## config.mk

```make
export PLATFORM = ihp-sg13g2
export DESIGN_NAME = rr_output_port_ctrl
export DESIGN_NICKNAME = d
export VERILOG_FILES = /design/src/rtl/rr_output_port_ctrl.sv
export SDC_FILE = /design/constraint.sdc
export NUM_CORES = 1
export LEC_CHECK = 0
export ABC_AREA = 1
export BUFFER_PORTS_ARGS = -buffer_cell sg13g2_buf_4
export CAP_MARGIN = 10
export CORE_ASPECT_RATIO = 0.6
export CORE_MARGIN = 25
export CORE_UTILIZATION = 30
export DETAILED_ROUTE_END_ITERATION = 8
export GPL_TIMING_DRIVEN = 0
export PLACE_DENSITY = 0.68
export RECOVER_POWER = 100
export SLEW_MARGIN = 25
export SYNTH_ARGS = -nofsm -noshare
export SYNTH_HDL_FRONTEND = slang
export SYNTH_SLANG_ARGS = --single-unit
export TNS_END_PERCENT = 50
```

## constraint.sdc

```tcl
create_clock -name clk -period 1.29 [get_ports clk]
set_input_delay 0.258 -clock clk [delete_from_list [all_inputs] [get_ports clk]]
set_output_delay 0.258 -clock clk [all_outputs]
set_load 0.05 [all_outputs]
```

## src/rtl/rr_output_port_ctrl.sv

```systemverilog
// Output-port controller behind the round-robin encoder: holds a packet-long grant,
// forwards the granted input's flits through a registered valid/ready stage.
module rr_output_port_ctrl #(
  parameter int DATA_WIDTH = 32,
  parameter int MAX_FLITS  = 16
) (
  input  logic                    clk,
  input  logic                    rst,
  input  logic [4:0]              rr_req_i,
  input  logic [2:0]              rr_priority_to_cs_i,
  input  logic [5*DATA_WIDTH-1:0] flit_i,
  input  logic [4:0]              valid_i,
  input  logic [4:0]              tail_i,
  output logic [4:0]              ready_o,
  output logic [DATA_WIDTH-1:0]   flit_o,
  output logic                    valid_o,
  output logic                    tail_o,
  output logic [2:0]              src_o,
  input  logic                    ready_i,
  output logic                    rr_change_order_o,
  output logic                    busy_o,
  output logic                    err_o
);

  // state | meaning
  // IDLE  | no grant held; waiting for a request with a valid encoder select
  // XFER  | grant held; forwarding flits of the granted port until tail or MAX_FLITS
  typedef enum logic {IDLE, XFER} state_t;

  localparam int CNT_W = $clog2(MAX_FLITS + 1);

  state_t                state_q, state_d;
  logic [2:0]            grant_q;
  logic [CNT_W-1:0]      cnt_q;
  logic [2:0]            port_idx;
  logic                  sel_ok;
  logic                  grant_load;
  logic                  accept;
  logic                  pkt_release;
  logic                  force_rel;
  logic [DATA_WIDTH-1:0] in_flit;
  logic                  in_valid;
  logic                  in_tail;

  // Encoder value g addresses request bit 4-g.
  assign port_idx = 3'd4 - grant_q;
  assign sel_ok   = (rr_priority_to_cs_i <= 3'd4);
  assign busy_o   = (state_q == XFER);

  always_comb begin
    in_flit  = '0;
    in_valid = 1'b0;
    in_tail  = 1'b0;
    for (int p = 0; p < 5; p++) begin
      if (port_idx == 3'(p)) begin
        in_flit  = flit_i[p*DATA_WIDTH +: DATA_WIDTH];
        in_valid = valid_i[p];
        in_tail  = tail_i[p];
      end
    end
  end

  always_comb begin
    state_d     = state_q;
    grant_load  = 1'b0;
    accept      = 1'b0;
    pkt_release = 1'b0;
    force_rel   = 1'b0;
    ready_o     = '0;
    case (state_q)
      IDLE: begin
        if ((|rr_req_i) && sel_ok) begin
          grant_load = 1'b1;
          state_d    = XFER;
        end
      end
      XFER: begin
        accept = in_valid & (~valid_o | ready_i);
        if (accept) begin
          ready_o = 5'b00001 << port_idx;
          if (in_tail) begin
            pkt_release = 1'b1;
            state_d     = IDLE;
          end else if (cnt_q == CNT_W'(MAX_FLITS - 1)) begin
            pkt_release = 1'b1;
            force_rel   = 1'b1;
            state_d     = IDLE;
          end
        end
      end
      default: state_d = IDLE;
    endcase
  end

  always_ff @(posedge clk or posedge rst) begin
    if (rst) state_q <= IDLE;
    else     state_q <= state_d;
  end

  always_ff @(posedge clk or posedge rst) begin
    if (rst) begin
      grant_q <= '0;
      cnt_q   <= '0;
    end else if (grant_load) begin
      grant_q <= rr_priority_to_cs_i;
      cnt_q   <= '0;
    end else if (accept) begin
      cnt_q   <= cnt_q + 1'b1;
    end
  end

  // Output stage: reload on accept, drop when consumed with nothing behind it, else hold.
  always_ff @(posedge clk or posedge rst) begin
    if (rst) begin
      flit_o  <= '0;
      valid_o <= 1'b0;
      tail_o  <= 1'b0;
      src_o   <= '0;
    end else if (accept) begin
      flit_o  <= in_flit;
      valid_o <= 1'b1;
      tail_o  <= in_tail;
      src_o   <= grant_q;
    end else if (valid_o && ready_i) begin
      valid_o <= 1'b0;
    end
  end

  always_ff @(posedge clk or posedge rst) begin
    if (rst) begin
      rr_change_order_o <= 1'b0;
      err_o             <= 1'b0;
    end else begin
      rr_change_order_o <= pkt_release;
      err_o             <= err_o | force_rel;
    end
  end

endmodule

```

## Word level (Yosys, flattened, before mapping)

Cells that the tools add are included.

- Reduce and logical (&&, ||, !) cells: 6
- Multiplexer cells: 35
- Add/subtract/negate cells: 2
- Order comparisons: 1
- Shift-type cells: 1
- Eq/ne operators: 5
- Bitwise gates (word level): 5

Operators with widths:

| operator | number |
|---|---|
| $mux 32 | 5 |
| $mux 1 | 25 |
| $mux 5 | 4 |
| $eq 3x2->1 const B | 2 |
| $add 5x1->5 const B | 1 |
| $eq 5x4->1 const B | 1 |
| $reduce_or 5->1 | 1 |
| $shl 1x3->5 const A | 1 |
| $reduce_bool 2->1 | 2 |
| $eq 3x1->1 const B | 1 |
| $eq 3x3->1 const B | 1 |
| $le 3x3->1 const B | 1 |
| $logic_not 3->1 | 1 |
| $sub 3x3->3 const A | 1 |
| $logic_and 1x1->1 | 2 |
| $not 1->1 | 2 |
| $or 1x1->1 | 2 |
| $pmux 1 s2 | 1 |
| $and 1x1->1 | 1 |

- Word-level logic and storage cells: 64
- Input port bits: 181
- Register bits after elaboration: 48

## Logic depth before layout (Yosys ltp)

Gate-level depths: netlist of run 1.

- Depth in word-level cells: 11
- Gate-level depth with buffers: 12
- Gate-level depth less buffers: 11

## Worst setup path after synthesis of run 1

Ideal clock, no wire load.

- Path type: register to output
- From: register grant_q[1]
- To: output ready_o[0]
- Path buffers: 3
- Slack: -0.234 ns
- Stages on the path, launching flop included: 11
- Data arrival time: 1.266 ns
- Cells stage by stage: dfrbpq_1 inv_2 nor3_2 nand2_1 and2_1 nand2_1 nand3_1 buf_1 buf_4 buf_4 nor2_1

- Word-level cells in the longest chain between the ends: 10
- Elaborated cells on any way between the ends: 15
- Classes of those cells: add/sub (1); eq/ne (4); shift (1); mux (7); bitwise (1); reduce/logical (1)

RTL lines:

| item | RTL line | RTL |
|---|---|---|
| from (decl) | 33 | `logic [2:0] grant_q;` |
| from (signal assigned) | 105 | `grant_q <= rr_priority_to_cs_i;` |
| $sub 3x3->3 (*) | 46 | `assign port_idx = 3'd4 - grant_q;` |
| $logic_not 3->1 | 55 | `if (port_idx == 3'(p)) begin` |
| $mux 1 (5 in series) | 55 |  |
| $and 1x1->1 | 78 | `accept = in_valid & (~valid_o \| ready_i);` |
| $mux 5 (*) | 79 | `if (accept) begin` |
| $mux 5 (*) | 70 | `case (state_q)` |
| to (decl) | 14 | `output logic [4:0] ready_o,` |

Mark *: on every way between the ends. The rest lies on a longest branch, timed or not.

## Worst setup path in the final report of run 1

- From: register grant_q[2]
- To: output ready_o[4]

Same word-level chain as after synthesis.

==> results of run 1 <==
## critical path, cell delays in order, from the launching register on
cell	delay, ns
dfrbpq_2	0.21
inv_4	0.05
nor3_2	0.11
nand2_1	0.06
nor2b_1	0.08
nand2_2	0.04
nand3_1	0.07
buf_2	0.10
buf_8	0.08
buf_16	0.07
buf_16	0.07
buf_1	0.08
nor2_2	0.07
buf_8	0.10
## logic make-up (layout without fill, tap and decap cells)
kind of cell,after synthesis,count (layout)
AOI/OAI and AO/OA,121,121
xor gates and xnor gates,4,4
and+or+nand+nor,160,160
DFF,48,48
buffers and inverters,39,337
## cells in the mapped netlist
master	count
buf_2	4
nand2b_1	2
a22oi_1	59
buf_4	5
nand2_1	93
nand3b_1	1
nor4_1	1
and2_1	3
nand3_1	10
dfrbpq_1	48
nor2b_1	18
nor2_1	18
inv_2	2
o21ai_1	38
and3_1	11
nor3_2	2
xnor2_1	2
inv_1	12
xor2_1	2
nor3_1	1
a21oi_1	24
buf_1	16
## how the worst min path moves through the flow
| stage | from | to | slack (ns) | cells past startpoint |
|---|---|---|---|---|
| 2_1_floorplan | cnt_q[4] | cnt_q[4] | 0.27 | 2 |
| 3_3_place_gp | err_o | err_o | 0.28 | 2 |
| 3_5_place_dp | err_o | err_o | 0.28 | 2 |
| 4_1_cts | rr_priority_to_cs_i[2] | grant_q[2] | 0.25 | 3 |
| 5_1_grt | rr_priority_to_cs_i[2] | grant_q[2] | 0.26 | 3 |
| 6_report | rr_priority_to_cs_i[2] | grant_q[2] | 0.27 | 3 |
## through the flow
step | setup WS (ns) | total power [W] | utilization | instances
CTS | -0.310 | 0.00806 | 0.571 | 663
global route | -0.422 | 0.00874 | 0.574 | 670
detailed placement | -0.681 | 0.00659 | 0.527 | 629
floorplan | -0.0577 | 0.00496 | - | 372
global placement | -0.431 | 0.00636 | 0.513 | 597
finish | -0.335 | 0.00832 | 0.574 | 670
## final cells by class
class	count	area [µm²]
multi-input cells	285	2630
plain buffers	25	365
fillers	915	7120
flip-flops and latches	48	2360
repair buffers	282	3870
inverters	14	96.2
clock buffers	16	263
## power by group
group	internal, W	switching, W	total (W)
Clock	0.000574	0.000402	0.000977
Combinational	0.00199	0.00247	0.00446
Sequential	0.00269	0.000196	0.00289
## flip-flops by register name, summed over array words and instances (netlist names)
signal             flops
src_o                  3
tail_o                 1
cnt_q                  5
err_o                  1
grant_q                3
rr_change_order_o      1
busy_o                 1
valid_o                1
flit_o                32
## metal layers
| layer | global-route usage | up-vias | share of wire |
|---|---|---|---|
| Metal2 | 0.222 | 1805 | 0.52 |
| Metal1 | - | 1936 | - |
| Metal5 | 0 | - | 0 |
| Metal4 | 0.00194 | 0 | 0.013 |
| Metal3 | 0.164 | 63 | 0.47 |
## what timing repair did
item / in CTS / in global routing
pin swaps: 10 / 5
setup endpoints to repair: 50 / 47
setup buffers: 18 / 7
resized for setup: 73 / 31
==> flow_summary.ini, run 1 <==
[run_status]
outcome = finished with violations
violations_in_the_final_reports = setup timing

[global_route]
global_route_congestion_overflow_total = 0
antenna_violations_before_repair = 0
pin_count_of_the_biggest_net_entering_global_routing = 9
vias_in_the_first_global_route = 4173
grt_first_pass_wirelength_mm = 34.4
grt_use_total = 0.0958

[finish]
layout.cells.most_common = buf_4
fin_nets = 846
syn2layout_area_growth_pct = 83.2
antenna_cell_count = 0
area_of_all_placed_cells_without_fillers_um2 = 9580
layout-drive-gt1-share = 0.399
mostFrequentLayoutCells = 192 x buf_4, 88 x nand2_1, 78 x buf_1

[clocking]
clock_tree.buffer_depth = 2
cts_hold_buffers = 0
clkLatencyLatePin_ns = 0.18
number_of_buffers_created_by_cts = 9
clock_tree.htree_level_count = 3
clkSlewWorstSetupHoldPaths_ns = 0.03
tritoncts_num_sinks = 48
tritoncts_clock_tree = built
cts-root-buf = buf_8

[worst_setup_path]
cp_capture_type = output port
start_kind = flop
setup.worst_path.start = grant_q[2]
ff2ff_setup_slack_ns = -0.25
critPathKind = reg -> out
timing.rr.start = grant_q[2]
worst-r2r-cell-count = 15
worstReg2RegEnd = flit_o[15]
cp_data_arrival_time_ns = 1.37
cp_max_fo = 4
required_time_of_the_critical_path_ns = 1.03
critical_path.endpoint = ready_o[4]

[drt]
drt-wirelength-per-cell_um = 37.3
drcViolationCount = 0
detailedRoute.firstIterationViolations = 251
route.layer.metal2.wl_mm = 13.0
drt-total-wl_mm = 25.0
drtPass1Iterations = 4
detail_route.vias_per_cell = 5.68
route.metal3.wl_mm = 11.7
route.antenna.remaining_nets = 0
metal4_length_um = 331
routed-via-count = 3804

[power]
power_density_nw_per_um2 = 869
worst_ir_drop_vdd_mv = 25.6
cellLeakagePower_nw = 538

[timing]
grt_setup_unrepaired = yes
setup_tns_after_final_layout_ns = -7.05
finClkSkew_ns = 0.00589
hold_slack_ns = 0.265
slew_viol_final = 0
finalWorstPathRequiredPeriod_ns = 1.63
relSlewSlack = 0.895
finalCritPeriodShare = 1.26
final_hold_viol_count = 0
setup-violations-final = 38
final.setup.worst_slack_ns = -0.335
worst-slew-pin-transition_ns = 0.263
drv_fanout = 0
fmax_ghz = 0.615

[floorplanning]
pin_count = 226
die_height_um = 152
core-area_um2 = 16700
num_rows = 26
tapCellCount = 0
start_util = 0.313
dieWidth_um = 220
floorplan.die_area_um2 = 33600

[place]
place.port_buffers = 225
placed_area_um2 = 8800
post-dp-hpwl_mm = 21.5
finalWeightedCongestion = 0.613

[logic_synthesis]
post_synth_inst_count = 372
synth_seq_cells = 48
synth_fp_nets = 553
combined_area_of_all_synthesized_cells_um2 = 5230
netlist_top_cells_area = dfrbpq_1 45%, nand2_1 13%, a22oi_1 12%
synth_cell_type_count = 22
synth_seq_area_share = 0.450
synth-compound-area-share = 0.230
synth_top_area_share = 0.450
yosys_synthesis_warning_count = 1
post-synth-top-area-cell = dfrbpq_1
portion_of_netlist_area_occupied_by_mux_cells = 0
synth_comb_area_leader = simple AND/OR/NAND/NOR gates
post_synth_and_or_nand_nor_area_fraction = 0.251
syn_avg_cell_area_um2 = 14.1
post_synth_xor_area_fraction = 0.0111

[job]
max-cap-violations = 0

[worst_hold_path]
holdCritPathClass = in -> reg
Note: power is estimated with default switching activity, not from simulation.
==> inputs of run 2 (changes only) <==
--- a/config.mk
+++ b/config.mk
@@ -11,10 +11,10 @@
 export CORE_ASPECT_RATIO = 0.6
 export CORE_MARGIN = 25
 export CORE_UTILIZATION = 30
+export CTS_CLUSTER_SIZE = 7
 export DETAILED_ROUTE_END_ITERATION = 8
 export GPL_TIMING_DRIVEN = 0
 export PLACE_DENSITY = 0.68
-export RECOVER_POWER = 100
 export SLEW_MARGIN = 25
 export SYNTH_ARGS = -nofsm -noshare
 export SYNTH_HDL_FRONTEND = slang
==> run 2 against run 1 <==
Sequential cell count stayed put. Sequential share of layout area is 0.71 points lower. Wire length hardly changed. Critical endpoint unchanged. Worst hold slack hardly changed. Highest routed layer is now Metal5. Largest cell class unchanged. Total power is 2.8% higher. Register-to-register slack hardly changed. Cell area is 3.0% higher. The flow still finishes with violations (setup timing). Non-clock buffer count stayed put. Critical path type unchanged. Sequential power hardly changed. Fmax is 0.41% higher.
==> flow_summary.ini, run 2 (same netlist as run 1, synthesis figures left out) <==
[run_status]
outcome = finished with violations
violations_in_the_final_reports = setup timing

[finish]
reg.largest.list = flit_o: 32 flops, cnt_q: 5 flops
syn2layout_area_growth_pct = 88.6
layout-drive-gt1-share = 0.461
layout.cells.most_common = buf_4
post_layout_nonfiller_instances = 670
mostFrequentLayoutCells = 233 x buf_4, 88 x nand2_1, 59 x a22oi_1
top_register = flit_o
fin_nets = 846
antenna_cell_count = 0
largest_register_ffs = 32

[floorplanning]
tapCellCount = 0
num_rows = 26
pin_count = 226
dieWidth_um = 220
start_util = 0.313
die_height_um = 152
core-area_um2 = 16700
floorplan.die_area_um2 = 33600

[global_route]
vias_in_the_first_global_route = 4173
grt_use_total = 0.0958
pin_count_of_the_biggest_net_entering_global_routing = 9
grt_first_pass_wirelength_mm = 34.4
global_route_congestion_overflow_total = 0
antenna_violations_before_repair = 0

[drt]
detail_route.vias_per_cell = 5.71
routed-via-count = 3824
detailedRoute.firstIterationViolations = 232
drt-wirelength-per-cell_um = 37.3
drtPass1Iterations = 4
drcViolationCount = 0
route.antenna.remaining_nets = 0
drt-total-wl_mm = 25.0

[clocking]
clkLatencyLatePin_ns = 0.18
clock_tree.htree_level_count = 3
tritoncts_num_sinks = 48
clock_tree.buffer_depth = 2
cts-root-buf = buf_8
cts_hold_buffers = 0
number_of_buffers_created_by_cts = 9
clkSlewWorstSetupHoldPaths_ns = 0.03
tritoncts_clock_tree = built

[worst_setup_path]
crit_path_top_delay_cell = dfrbpq_2
timing.critical_path.cells = buf_2 -> nor2_2 -> nand3_1 -> nand2_1 -> nor2b_1 -> nand2_2 -> nand3_1 -> buf_2 -> buf_8 -> buf_16 -> buf_16 -> buf_1 -> nor2_2 -> buf_8
setup.worst_path.start = grant_q[2]
critical_path.max_stage_delay_ns = 0.20
critPathKind = reg -> out
required_time_of_the_critical_path_ns = 1.03
cp_data_arrival_time_ns = 1.36
cp_max_fo = 3
cp_capture_type = output port
start_kind = flop
timing.rr.start = grant_q[2]

[timing]
worst-slew-pin-transition_ns = 0.249
final.setup.worst_slack_ns = -0.329
grt_setup_unrepaired = yes
relSlewSlack = 0.901
slew_viol_final = 0
finalCritPeriodShare = 1.25
setup_tns_after_final_layout_ns = -6.79
final_hold_viol_count = 0
finalWorstPathRequiredPeriod_ns = 1.62
drv_fanout = 0
finClkSkew_ns = 0.00503
setup-violations-final = 37
hold_slack_ns = 0.265
fmax_ghz = 0.618

[place]
minimum_setup_slack_after_placement_ns = -0.681
place.port_buffers = 225
numPlacedInstances = 629
post-dp-hpwl_mm = 21.5
finalWeightedCongestion = 0.613

[power]
power_density_nw_per_um2 = 868
worst_ir_drop_vdd_mv = 25.6
cellLeakagePower_nw = 529
report.power.total_w = 0.00856

[job]
max-cap-violations = 0

[worst_hold_path]
hold_path_startpoint = rr_priority_to_cs_i[2]
holdCritPathClass = in -> reg
==> run 2: cell count changes in the layout (fill, tap and decap cells not counted), sizes merged <==
| cell | change |
|---|---|
| buf | +2 |
| dlygate4sd2 | -2 |
==> run 2: final timing paths <==
| kind | end | slack, ns | cells after the start |
|---|---|---|---|
| setup / recovery | ready_o[4] | -0.33 | 14 |
| hold / removal | grant_q[2] | 0.26 | 3 |
| setup reg to reg | flit_o[15] | -0.24 | 16 |
| hold reg to reg | flit_o[14] | 0.29 | 2 |
| max in group asynchronous | valid_o | 0.23 | 5 |
| min in group asynchronous | tail_o | 0.47 | 3 |
==> run 2: area by class of cell <==
class / instances / area [µm²]
multi-input combinational: 285 / 2630
buffer: 25 / 365
sequential: 48 / 2360
clock buffer: 16 / 263
fill: 896 / 6840
timing repair buffer: 282 / 4150
inverter: 14 / 98.0
==> run 2: power breakdown <==
group          total, W  internal, W  switching (W)
Combinational   0.00467      0.00222        0.00246
Clock          0.000978     0.000574       0.000403
Sequential      0.00291      0.00269       0.000214
==> run 2: timing repair <==
action	4_1_cts	5_1_grt
setup buffers	18	7
setup endpoints to repair	50	47
pin swaps	10	5
gates resized for setup	73	31
==> run 2: routing by layer <==
layer,routed length (µm),track usage
Metal2,12700,0.222
Metal3,11600,0.164
Metal4,677,0.00194
Metal5,63,0
==> run 2: stage by stage <==
step,cell area [µm²],util
floorplan,5300,-
global placement,8570,0.513
detailed placement,8800,0.527
CTS,9530,0.571
global route,9860,0.591
finish,9860,0.591
==> run 2: worst max-delay path: cells and delay by family (launching register included) <==
kind                   cells  cell delay, ns
buffers and inverters      7            0.59
DFF                        1            0.20
and+or+nand+nor            7            0.39
